<file path="src/rtl/mul_iter_unit.sv">
`default_nettype none
// ============================================================================
// Module      : mul_iter_unit
// Description : Iterative 32x32 -> 32 (low half) shift-add multiplier.
//               One partial product is accumulated per clock while in RUN.
//               The low 32 bits of a two's-complement product equal those of
//               the unsigned product, so no sign handling is needed.
//
// Ports       : clk_i    - clock, rising-edge active
//               rst_i    - synchronous active-high reset
//               start_i  - begin a multiply (honoured in IDLE or DONE)
//               kill_i   - flush; aborts any operation, beats start_i
//               data1_i  - multiplicand (32 bit)
//               data2_i  - multiplier   (32 bit)
//               data_o   - low 32 bits of the product, held between results
//               busy_o   - high while the unit is iterating (RUN)
//               done_o   - one-cycle pulse, data_o valid in that cycle
//
// Options     : MUL_EARLY_OUT_EN - when defined, RUN finishes as soon as the
//               remaining multiplier bits are all zero.
//
// Revision    : 1.0 - initial release
// ============================================================================
module mul_iter_unit (
    input  logic        clk_i,
    input  logic        rst_i,
    input  logic        start_i,
    input  logic        kill_i,
    input  logic [31:0] data1_i,
    input  logic [31:0] data2_i,
    output logic [31:0] data_o,
    output logic        busy_o,
    output logic        done_o
);

    localparam logic [1:0] c_ST_IDLE = 2'd0;
    localparam logic [1:0] c_ST_RUN  = 2'd1;
    localparam logic [1:0] c_ST_DONE = 2'd2;

    logic [1:0]  r_state;
    logic [31:0] r_mcand;
    logic [31:0] r_mplier;
    logic [31:0] r_acc;
    logic [4:0]  r_cnt;
    logic [31:0] r_data;

    logic [31:0] w_addend;
    logic [31:0] w_acc_next;
    logic [31:0] w_mplier_next;
    logic        w_last;

    // Partial product for this step and the accumulator value it produces.
    // w_acc_next is also what data_o captures on the final step, so the last
    // partial product is never lost.
    assign w_addend      = r_mplier[0] ? r_mcand : 32'd0;
    assign w_acc_next    = r_acc + w_addend;
    assign w_mplier_next = r_mplier >> 1;

`ifdef MUL_EARLY_OUT_EN
    // Once the shifted multiplier is zero no further additions can occur.
    assign w_last = (r_cnt == 5'd31) || (w_mplier_next == 32'd0);
`else
    assign w_last = (r_cnt == 5'd31);
`endif

    always_ff @(posedge clk_i) begin
        if (rst_i) begin
            r_state  <= c_ST_IDLE;
            r_mcand  <= 32'd0;
            r_mplier <= 32'd0;
            r_acc    <= 32'd0;
            r_cnt    <= 5'd0;
            r_data   <= 32'd0;
        end else if (kill_i) begin
            // Flush: abandon the operation, keep the last published result.
            r_state <= c_ST_IDLE;
        end else begin
            case (r_state)
                c_ST_IDLE, c_ST_DONE: begin
                    if (start_i) begin
                        r_mcand  <= data1_i;
                        r_mplier <= data2_i;
                        r_acc    <= 32'd0;
                        r_cnt    <= 5'd0;
                        r_state  <= c_ST_RUN;
                    end else begin
                        r_state  <= c_ST_IDLE;
                    end
                end
                c_ST_RUN: begin
                    r_acc    <= w_acc_next;
                    r_mcand  <= r_mcand << 1;
                    r_mplier <= w_mplier_next;
                    r_cnt    <= r_cnt + 5'd1;
                    if (w_last) begin
                        r_data  <= w_acc_next;
                        r_state <= c_ST_DONE;
                    end
                end
                default: begin
                    r_state <= c_ST_IDLE;
                end
            endcase
        end
    end

    assign data_o = r_data;
    assign busy_o = (r_state == c_ST_RUN);
    assign done_o = (r_state == c_ST_DONE);

endmodule
`default_nettype wire
</file>
<file path="config.mk">
export PLATFORM = asap7
export DESIGN_NAME = mul_iter_unit
export DESIGN_NICKNAME = d
export VERILOG_FILES = /design/src/rtl/mul_iter_unit.sv
export SDC_FILE = /design/constraint.sdc
export NUM_CORES = 1
export LEC_CHECK = 0
export ABC_CLOCK_PERIOD_IN_PS = 1130
export BUFFER_PORTS_ARGS = -buffer_cell BUFx2_ASAP7_75t_R
export CORE_MARGIN = 1
export CORE_UTILIZATION = 60
export CORNER = TC
export DETAILED_ROUTE_END_ITERATION = 16
export PLACE_DENSITY = 0.8
export REMOVE_ABC_BUFFERS = 1
export SYNTH_ARGS = -nofsm -noshare
export SYNTH_HDL_FRONTEND = slang
export SYNTH_SLANG_ARGS = --single-unit
</file>
<file path="constraint.sdc">
# times in ps, capacitances in fF
create_clock -name clk_i -period 1130 [get_ports clk_i]
set_clock_uncertainty 5 [all_clocks]
set_input_delay 282.5 -clock clk_i [delete_from_list [all_inputs] [get_ports clk_i]]
set_output_delay 282.5 -clock clk_i [all_outputs]
set_load 1 [all_outputs]
</file>
# Word level (Yosys, flattened, before mapping)
# Cells that the tools add are included.
# op_classes
add_sub_neg	2
n_eq_ne	5
mux	12
n_bitwise	1
reduce_logical	6
# ops
cell	n
$pmux W32 S2	3
$mux W32	4
$add A32 B32 Y32	1
$pmux W5 S2	1
$reduce_and A3 Y1	2
$add A5 B1 Y5 const B	1
$eq A5 B5 Y1 const B	1
$mux W5	1
$pmux W2 S2	1
$reduce_or A2 Y1	2
$eq A2 B1 Y1 const B	1
$eq A2 B2 Y1 const B	1
$logic_not A2 Y1	1
$mux W2	1
$ne A2 B1 Y1 const B	1
$ne A2 B2 Y1 const B	1
$reduce_bool A2 Y1	1
$mux W1	1
$not A1 Y1	1
# totals
ff_bits	135
in_bits	68
elab_cells	32

# Logic depth before layout (Yosys ltp)
# Gate-level depths: netlist of run 1.
# depth
word_depth	4
mapped_depth	15
mapped_depth_nobuf	10

# Worst setup path after synthesis of run 1
# OpenSTA, ideal clock, no wires.
# synth_timing
path_kind	reg-to-reg
start	reg r_mplier[0]
end	reg r_data[20] (netlist: data_o[20])
t_arrival_ps	488.9
t_required_ps	1104.9
setup_slack_ps	616.0
path_stages_with_launch	16
path_buffers	5
period_less_slack_ps	514.0
cell_sequence	DFFHQNx1 -> BUFx6f -> BUFx6f -> BUFx3 -> BUFx3 -> BUFx2 -> OR2x2 -> FAx1 -> OA21x2 -> AO221x1 -> AO21x1 -> AO221x1 -> AO31x2 -> XNOR2x2 -> NAND2x1 -> OA211x2
# synth_between
elab_chain_len	2
# synth_rtl
element	line_no	rtl
start: declaration	42	logic [31:0] r_mplier;
start signal: assignment	82	r_mplier <= data2_i;
start signal: assignment	93	r_mplier <= w_mplier_next;
$mux W32	55	assign w_addend = r_mplier[0] ? r_mcand : 32'd0;
$add A32 B32 Y32	56	assign w_acc_next = r_acc + w_addend;
end signal: assignment	96	r_data <= w_acc_next;
end: declaration	45	logic [31:0] r_data;
# No other way between the ends.
# A chain may end at the register's enable or synchronous reset.

# Worst setup path after layout of run 1
# layout_timing
start	reg r_mplier[0]
end	reg r_acc[28]
# layout_between
elab_chain_len	3
# layout_rtl
element	line_no	rtl
$mux W32	55	
$add A32 B32 Y32	56	
$pmux W32 S2	78	case (r_state)
end signal: assignment	91	r_acc <= w_acc_next;
end: declaration	43	logic [31:0] r_acc;
# No other way between the ends.

==> impl_metrics.csv, run 1 <==
group,metric,value,unit
die,die_area,302,µm²
logic_synthesis,synth_area_per_cell,0.129,µm²
sta,max-slew-margin-rel,31.3,%
finish,final_nets,1194,
power_and_ir_drop,ir_drop,1.11,mV
run_status,status,"complete, no violations",
logic_synthesis,ys_seq_area_share,27.7,%
sta,rsz0062_at_grt,"false",
sta,hold_viol_final,0,
logic_synthesis,synth_flop_cell,"DFFHQNx1",
sta,fin_crit_sh,54.5,%
sta,fmax,1620,MHz
power_and_ir_drop,p_leak,141,nW
die,dieHeight,17.4,µm
cts,clock_path_buffers,2,
drt,wl,2.77,mm
critical_path,cp_max_fo,41,
drt,drt-initial-drc-count,278,
power_and_ir_drop,p_switching,93.9,µW
finish,layout_commonest_cell,"DFFHQNx1",
logic_synthesis,async_flop_share,0,%
logic_synthesis,ys_ff_latch,135,
critical_path,cp.required,1188,ps
power_and_ir_drop,p_seq_share,43.3,%
critical_path,path_class,"flop to flop",
finish,area_growth_syn_to_layout,6.75,%
logic_synthesis,synth.distinct_cells,42,
sta,setup_viol,0,
critical_path,cp-start-kind,"flop",
drt,vias_per_cell,7.97,
finish,antenna-diode-count,0,
cts,cts_resized,0,
global_route,grtUsageTotal,11.1,%
place,numPortBuffers,101,
logic_synthesis,synthCells,1102,
cts,insertion_delay,86,ps
power_and_ir_drop,powerDensity,2430,nW/µm²
cts,clkTransAtPathRegs,17,ps
critical_path,critPathMaxStageDelay,120,ps
logic_synthesis,synth_warnings,1,
sta,fin_tns_setup,0,ps
cts,tritoncts,"done",
global_route,grt_pass1_vias,9223,
critical_path,critical_path_arrival,674,ps
cts,clock_sinks,135,
logic_synthesis,yosys.area_share.simple,20.9,%
power_and_ir_drop,sw_frac_of_total,25.5,%
logic_synthesis,synth_compound_area_share,31.9,%
logic_synthesis,synth_fa_ha_area_share,1.62,%
sta,maxSlewViolCount,0,
finish,mostFrequentLayoutCells,"134 x DFFHQNx1, 102 x BUFx2, 97 x NAND2x1",
cts,cts_hold_buf,0,
power_and_ir_drop,p_int,275,µW
drt,wire_per_inst,2.21,µm
drt,firstDrtPassIters,4,
sta,worst_slew_pin_slew,220,ps
sta,fin_crit,616,ps
power_and_ir_drop,comb_power_share,11.8,%
logic_synthesis,synth_comb_area_leader,"compound AO/OA/AOI/OAI gates",
cts,postCtsSetupRepairBufs,0,
die,design.core.area,232,µm²
finish,drive_above_1_share,39.5,%
global_route,grt_pass1_wl,4.43,mm
logic_synthesis,synth-xor-area-share,9.29,%
global_route,grt_overflow,0,
logic_synthesis,syn_area,142,µm²
power_and_ir_drop,clock_power_share,44.9,%
drt,postRouteAntennaNets,0,
cts,cts_buffers,17,
place,hpwlAfterDp,1.90,mm
critical_path,crit_slowest_cell,"DFFHQNx3",
global_route,grt_start_max_net_pins,126,
place,gp_congestion,0.587,
die,dieWidth,17.4,µm
power_and_ir_drop,power.total,369,µW
die,start_util,61.2,%
critical_path,crit_top_cell,"AO221x1",
critical_path,critPathBufInv,2,
die,core.rowCount,56,
critical_path,path_delay_family,"compound AO/OA/AOI/OAI gates",
drt,vias,9965,
die,io_pins,102,
critical_path,crit_chain,"BUFx3, INVx1, AO221x1, AO21x1, AO221x1, AO31x2, AOI221x1, XOR2x2, OAI22x1",
drt,drc_errors,0,
critical_path,end_kind,"flop",
cts,htree_levels,4,
worst_hold_path,min_path_type,"flop to flop",
cts,cts-root-buf,"BUFx4",
job,cap_violations,0,
logic make-up after synthesis:
logic type | after synthesis
simple gates | 328
compound gates | 347
fa+ha+maj | 17
flops | 135
xor+xnor | 81
buf+inv | 194
routing by layer:
layer | global-route usage [%] | up-vias | wire, µm
M1 | - | 3900 | -
M2 | 26.1 | 5395 | 1050
M3 | 22.1 | 603 | 1380
M4 | 3.30 | 67 | 279
M5 | 2.39 | 0 | 64
M6 | 0 | 0 | 0
M7 | 0 | - | 0
path summary, 6_finish.rpt:
| kind | cells after the start | slack [ps] | start | end |
|---|---|---|---|---|
| worst min-delay path | 1 | 53 | r_mplier[12] | r_mplier[12] |
| worst max register to register | 9 | 514 | r_mplier[0] | r_acc[28] |
| worst max-delay path | 9 | 514 | r_mplier[0] | r_acc[28] |
| worst min register to register | 1 | 53 | r_mplier[12] | r_mplier[12] |
flip-flops by register name (all words and copies together), names as in the netlist:
| signal | cells |
|---|---|
| r_state | 2 |
| r_acc | 32 |
| r_mplier | 32 |
| r_mcand | 32 |
| r_cnt | 5 |
| data_o | 32 |
through the flow:
stage	setup WS (ps)	hold slack (ps)	utilization [%]	instance area [µm²]	cells
6_report	514	52.5	65.3	152	1250
5_1_grt	498	54.1	65.3	152	1250
4_1_cts	520	52.7	65.1	151	1249
3_5_place_dp	468	51.8	62.5	145	1217
3_3_place_gp	473	52.1	62.5	145	1217
2_1_floorplan	235	49.8	-	134	997
area by class of cell:
cell class / count / area (µm²)
Clock buffer: 26 / 5.55
Fill cell: 1167 / 80.4
Inverter: 89 / 3.91
Timing Repair Buffer: 109 / 8.49
Clock inverter: 6 / 0.510
Tap cell: 112 / 3.27
Sequential cell: 135 / 39.4
Multi-Input combinational cell: 773 / 90.4
power groups by stage:
stage	clock, mW	combinational [mW]	sequential [mW]
floorplan	0	0.0323	0.164
global placement	0	0.0427	0.164
detailed placement	0	0.0430	0.164
CTS	0.166	0.0431	0.160
global route	0.171	0.0456	0.160
finish	0.166	0.0434	0.160
synthesized netlist by cell type (7+ instances only):
| library cell | count | area, µm² |
|---|---|---|
| OR2x2 | 31 | 2.71 |
| OR3x1 | 35 | 3.06 |
| AO221x1 | 8 | 1.17 |
| AND3x1 | 19 | 1.66 |
| BUFx3 | 11 | 0.962 |
| OAI22x1 | 22 | 3.21 |
| AND2x2 | 57 | 4.99 |
| XOR2x2 | 27 | 4.33 |
| BUFx2 | 88 | 6.42 |
| AO21x1 | 52 | 4.55 |
| DFFHQNx1 | 135 | 39.4 |
| AND4x1 | 10 | 1.02 |
| OA211x2 | 90 | 10.5 |
| AO22x1 | 10 | 1.31 |
| OAI21x1 | 7 | 0.816 |
| INVx1 | 89 | 3.89 |
| AOI211x1 | 69 | 12.1 |
| XNOR2x1 | 13 | 2.27 |
| AO32x1 | 35 | 4.08 |
| NOR2x1 | 63 | 5.51 |
| MAJx2 | 16 | 2.10 |
| AOI21x1 | 12 | 1.40 |
| NAND2x1 | 97 | 8.49 |
| OA21x2 | 22 | 2.25 |
| XNOR2x2 | 41 | 6.58 |
worst register-to-register path, stage delays in order (launching register included):
cell and delay (ps):
DFFHQNx3 120, BUFx3 81, INVx1 125, AO221x1 78
AO21x1 29, AO221x1 35, AO31x2 34, AOI221x1 36
XOR2x2 37, OAI22x1 14
Power figures use the tool's default switching activity.
==> run 2: changes to the inputs <==
--- a/config.mk
+++ b/config.mk
@@ -5,13 +5,13 @@
 export SDC_FILE = /design/constraint.sdc
 export NUM_CORES = 1
 export LEC_CHECK = 0
-export ABC_CLOCK_PERIOD_IN_PS = 1130
+export ABC_CLOCK_PERIOD_IN_PS = 560
 export BUFFER_PORTS_ARGS = -buffer_cell BUFx2_ASAP7_75t_R
 export CORE_MARGIN = 1
-export CORE_UTILIZATION = 60
+export CORE_UTILIZATION = 55
 export CORNER = TC
 export DETAILED_ROUTE_END_ITERATION = 16
-export PLACE_DENSITY = 0.8
+export PLACE_DENSITY = 0.77
 export REMOVE_ABC_BUFFERS = 1
 export SYNTH_ARGS = -nofsm -noshare
 export SYNTH_HDL_FRONTEND = slang
==> constraint.sdc (replaced) <==
# times in ps, capacitances in fF
create_clock -name clk_i -period 560 [get_ports clk_i]
set_clock_uncertainty 5 [all_clocks]
set_input_delay 140 -clock clk_i [delete_from_list [all_inputs] [get_ports clk_i]]
set_output_delay 140 -clock clk_i [all_outputs]
set_load 1 [all_outputs]
==> run 2 against run 1 <==
Setup slack worse by 450 ps. Flip-flop and latch count is the same. Critical path depth up 1. Routed wire length down 0.36%. Core utilization is 5.2 points lower. Total power grew 100%. Final cell count is 1.2% higher. Worst hold slack worse by 0.79 ps. Critical path type unchanged. Critical endpoint is now r_acc[30].
==> impl_metrics.csv, run 2 (synthesized netlist as in run 1, its figures left out) <==
group,metric,value,unit
finish,multi_input_area,90.4,µm²
critical_path,critical_path_arrival,554,ps
critical_path,r2r_cells,10,
run_status,status,"complete, no violations",
worst_hold_path,min_path_type,"flop to flop",
cts,cts_hold_buf,0,
cts,tritoncts,"done",
power_and_ir_drop,power.total,745,µW
power_and_ir_drop,p_leak,142,nW
drt,firstDrtPassIters,5,
worst_hold_path,hold_start,"r_mplier[10]",
drt,wl,2.76,mm
power_and_ir_drop,ir_drop,2.32,mV
die,die_area,326,µm²
drt,wire_per_inst,2.18,µm
critical_path,cp-start-kind,"flop",
sta,worst_slew_pin_slew,295,ps
drt,drc_errors,0,
finish,layout_commonest_cell,"DFFHQNx1",
drt,postRouteAntennaNets,0,
finish,layout.cells.non_filler,1265,
critical_path,cp.required,621,ps
critical_path,worstReg2RegEnd,"r_acc[30]",
drt,vias_per_cell,7.86,
cts,htree_levels,4,
cts,cts-root-buf,"BUFx4",
die,io_pins,102,
critical_path,cp_max_fo,39,
finish,antenna-diode-count,0,
global_route,grt_pass1_wl,4.43,mm
die,core.rowCount,59,
global_route,grt_pass1_vias,9166,
global_route,grt_start_max_net_pins,126,
global_route,grtUsageTotal,10.2,%
die,dieWidth,18.1,µm
cts,cts_buffers,17,
finish,ff_latch_area,39.4,µm²
sta,fmax,2030,MHz
drt,vias,9942,
critical_path,path_class,"flop to flop",
die,design.core.area,255,µm²
cts,clock_sinks,135,
critical_path,end_kind,"flop",
sta,rsz0062_at_grt,"false",
cts,postCtsSetupRepairBufs,0,
sta,fin_tns_setup,0,ps
place,numPortBuffers,101,
drt,drt-initial-drc-count,250,
worst_hold_path,hold_path_end,"r_mplier[10]",
place,hpwlAfterDp,1.93,mm
global_route,grt_overflow,0,
cts,insertion_delay,85,ps
cts,cts_resized,0,
sta,fin_crit_sh,88.0,%
die,start_util,55.7,%
finish,drive_above_1_share,39.9,%
cts,clkTransAtPathRegs,17,ps
place,dpl.cell_count,1233,
power_and_ir_drop,powerDensity,4860,nW/µm²
place,gp_congestion,0.593,
worst_hold_path,whs_path_depth,1,
sta,max-slew-margin-rel,7.75,%
job,cap_violations,0,
critical_path,r2r_slack,67,ps
finish,mostFrequentLayoutCells,"134 x DFFHQNx1, 100 x BUFx2, 97 x NAND2x1",
finish,final_nets,1203,
finish,area_growth_syn_to_layout,7.89,%
sta,hold_viol_final,0,
sta,fin_crit,493,ps
critical_path,worstReg2RegStart,"r_mplier[0]",
finish,fillers,1328,
sta,maxSlewViolCount,0,
die,dieHeight,18.1,µm
cts,clock_path_buffers,2,
sta,setup_viol,0,
run 2: cell count changes in the layout (fill, tap and decap cells not counted), moves of 2 or more:
| cell | change |
|---|---|
| BUFx2 | -2 |
| CKINVDCx5p33 | +4 |
| INVx5 | +3 |
| BUFx3 | +7 |
| INVx3 | -2 |
| BUFx6f | +2 |
run 2: how the worst max path moves through the flow:
stage / end / cells past startpoint / from / slack [ps]
2_1_floorplan: r_acc[21] / 9 / r_mplier[0] / -203
3_3_place_gp: data_o[24] / 10 / r_mplier[0] / 87
3_5_place_dp: data_o[24] / 10 / r_mplier[0] / 82
4_1_cts: r_acc[28] / 10 / r_mplier[0] / 74
5_1_grt: r_acc[28] / 10 / r_mplier[0] / 58
6_report: r_acc[30] / 10 / r_mplier[0] / 67
run 2: per-stage QoR:
stage / hold WS, ps / util, % / area (µm²) / setup slack (ps)
floorplan: 49.8 / - / 134 / -203
global placement: 52.1 / 57.4 / 146 / 87.4
detailed placement: 51.9 / 57.4 / 146 / 82.4
CTS: 52.8 / 60.1 / 153 / 74.4
global route: 54.0 / 60.1 / 153 / 58.3
finish: 51.7 / 60.1 / 153 / 67.5
run 2: layer usage:
metal / up-vias / wire length [µm] / track usage [%]
M5: 0 / 65 / 2.05
M3: 493 / 1370 / 20.8
M7: - / 0 / 0
M2: 5462 / 1100 / 24.1
M1: 3923 / - / -
M4: 64 / 217 / 2.90
M6: 0 / 0 / 0
run 2: layout make-up:
type                       instances  area share [%]
tap                              118            2.25
clock inverter                    11            1.28
timing repair buffer             118            5.98
clock buffer                      21            3.19
multi-input combinational        773            59.0
inverter                          89            2.55
sequential                       135            25.7
run 2: critical path, stage by stage, from the launching register on:
cell and delay [ps]:
DFFHQNx3 92, BUFx3 62, NOR2x1 27, XNOR2x2 47, AO32x1 44, AO21x1 34
OR4x1 38, OA221x2 36, OR2x2 27, XNOR2x1 23, OAI22x1 13
run 2: report_power, final:
part / total, mW / switching [mW] / internal (mW) / leakage [nW]
logic: 0.0911 / 0.0494 / 0.0415 / 103
clock network: 0.334 / 0.136 / 0.197 / 8.87
registers: 0.320 / 0.0181 / 0.302 / 30.1
total: 0.745 / 0.204 / 0.541 / 142
==> run 3: changes to the inputs <==
==> constraint.sdc (replaced) <==
# times in ps, capacitances in fF
create_clock -name clk_i -period 560 [get_ports clk_i]
set_clock_uncertainty 5 [all_clocks]
set_input_delay 28 -clock clk_i [delete_from_list [all_inputs] [get_ports clk_i]]
set_output_delay 28 -clock clk_i [all_outputs]
set_load 1 [all_outputs]
==> run 3 against run 2 <==
Clock power fell by 11%. Register-to-register slack better by 15 ps. Die area is the same. Sequential share of layout area shrank 1.5 points. Global-route usage grew 0.48 points. Largest power group is now registers.
==> impl_metrics.csv, run 3 (synthesized netlist as in run 1, its figures left out) <==
group,metric,value,unit
global_route,grt_pass1_wl,4.67,mm
power_and_ir_drop,p_switching,209,µW
die,dieWidth,18.1,µm
finish,layout_commonest_cell,"BUFx2",
place,gp_congestion,0.596,
sta,maxSlewViolCount,0,
drt,drc_errors,0,
worst_hold_path,whs_path_depth,2,
sta,hold_viol_final,0,
sta,worst_slew_pin_slew,212,ps
place,dpl.cell_count,1231,
critical_path,cp_max_fo,13,
drt,wire_per_inst,2.05,µm
drt,wl_m3,1.48,mm
sta,setup_viol,0,
worst_hold_path,hold_start,"rst_i",
sta,fin_crit,477,ps
critical_path,worstReg2RegEnd,"r_acc[28]",
place,numPortBuffers,101,
finish,area_growth_syn_to_layout,14.5,%
power_and_ir_drop,ir_drop,2.88,mV
drt,m4_length,256,µm
sta,setup_ws,82.9,ps
power_and_ir_drop,clock_power_share,40.9,%
place,hpwlAfterDp,1.92,mm
finish,drive_above_1_share,46.3,%
drt,postRouteAntennaNets,0,
place,dpl_worst_slack,93.8,ps
die,dieHeight,18.1,µm
finish,final_area,163,µm²
drt,m2_length,1.08,mm
finish,antenna-diode-count,0,
sta,fin_hold_ws,3.69,ps
critical_path,r2r_cells,10,
critical_path,critical_path_arrival,537,ps
finish,ff_latch_area,39.4,µm²
finish,fillers,1269,
cts,cts_resized,0,
sta,fin_crit_sh,85.2,%
die,core.rowCount,59,
cts,tritoncts,"done",
cts,clkTransAtPathRegs,17,ps
die,io_pins,102,
finish,mostFrequentLayoutCells,"240 x BUFx2, 134 x DFFHQNx1, 97 x NAND2x1",
cts,cts_buffers,17,
finish,final_nets,1340,
worst_hold_path,min_path_type,"input port to flop",
die,design.core.area,255,µm²
power_and_ir_drop,sw_frac_of_total,28.9,%
critical_path,r2r_slack,83,ps
cts,postCtsSetupRepairBufs,0,
cts,cts_hold_buf,138,
critical_path,end_kind,"flop",
job,cap_violations,0,
global_route,grt_overflow,0,
drt,vias,10654,
run_status,status,"complete, no violations",
power_and_ir_drop,comb_power_share,14.9,%
sta,rsz0062_at_grt,"false",
power_and_ir_drop,power.total,723,µW
die,die_area,326,µm²
worst_hold_path,hold_path_end,"r_mcand[21]",
drt,firstDrtPassIters,4,
global_route,grt_start_max_net_pins,83,
finish,layout.cells.non_filler,1402,
sta,max-slew-margin-rel,33.9,%
finish,multi_input_area,90.4,µm²
critical_path,cp.required,620,ps
power_and_ir_drop,p_seq_share,44.3,%
cts,cts-root-buf,"BUFx4",
global_route,grt_pass1_vias,9962,
drt,drt-initial-drc-count,272,
cts,insertion_delay,86,ps
cts,clock_path_buffers,2,
cts,clock_sinks,135,
power_and_ir_drop,p_leak,150,nW
power_and_ir_drop,p_int,514,µW
die,start_util,55.7,%
critical_path,cp-start-kind,"flop",
global_route,grtUsageTotal,10.7,%
cts,htree_levels,4,
sta,fin_tns_setup,0,ps
finish,fin_util,63.8,%
power_and_ir_drop,powerDensity,4450,nW/µm²
drt,vias_per_cell,7.60,
place,place_area,146,µm²
critical_path,path_class,"flop to flop",
sta,fmax,2100,MHz
drt,wl,2.87,mm
critical_path,worstReg2RegStart,"r_mplier[0]",
[run 3: how the worst max path moves through the flow]
stage | startpoint | slack, ps | cells after the start | to
after detailed placement | r_mplier[0] | 94 | 10 | data_o[20]
after floorplan | r_mplier[0] | -203 | 9 | r_acc[21]
after global routing | r_mplier[0] | 69 | 10 | r_acc[28]
after CTS | r_mplier[0] | 89 | 10 | r_acc[28]
after global placement | r_mplier[0] | 99 | 10 | data_o[20]
final | r_mplier[0] | 83 | 10 | r_acc[28]
[run 3: routing by layer]
layer  share of wire [%]  vias to the layer above  global-route usage (%)
M7                     0                        -                       0
M6                     0                        0                       0
M5                   1.9                        0                    1.97
M4                   8.9                       68                    3.19
M3                    52                      566                    23.1
M2                    38                     5829                    23.7
M1                     -                     4191                       -
[run 3: power by group through the flow]
| stage | clock (mW) | sequential, mW | combinational [mW] |
|---|---|---|---|
| detailed placement | 0 | 0.329 | 0.0900 |
| finish | 0.296 | 0.320 | 0.107 |
| global placement | 0 | 0.329 | 0.0895 |
| floorplan | 0 | 0.330 | 0.0650 |
| CTS | 0.297 | 0.320 | 0.106 |
| global route | 0.306 | 0.321 | 0.112 |
[run 3: area by class of cell]
type	count	area share (%)
inverters	89	2.40
clock inverters	13	1.46
repair buffers	255	11.8
well taps	118	2.12
multi-input cells	773	55.6
clock buffers	19	2.39
flip-flops and latches	135	24.2
[run 3: worst max-delay path, cell delays in order, from the launching register on]
cell and delay, ps:
DFFHQNx3 96, OR3x1 51, FAx1 48, OA21x2 34
AO221x1 39, AO21x1 26, AO221x1 33, AO31x2 34
AOI221x1 35, XOR2x2 36, OAI22x1 14
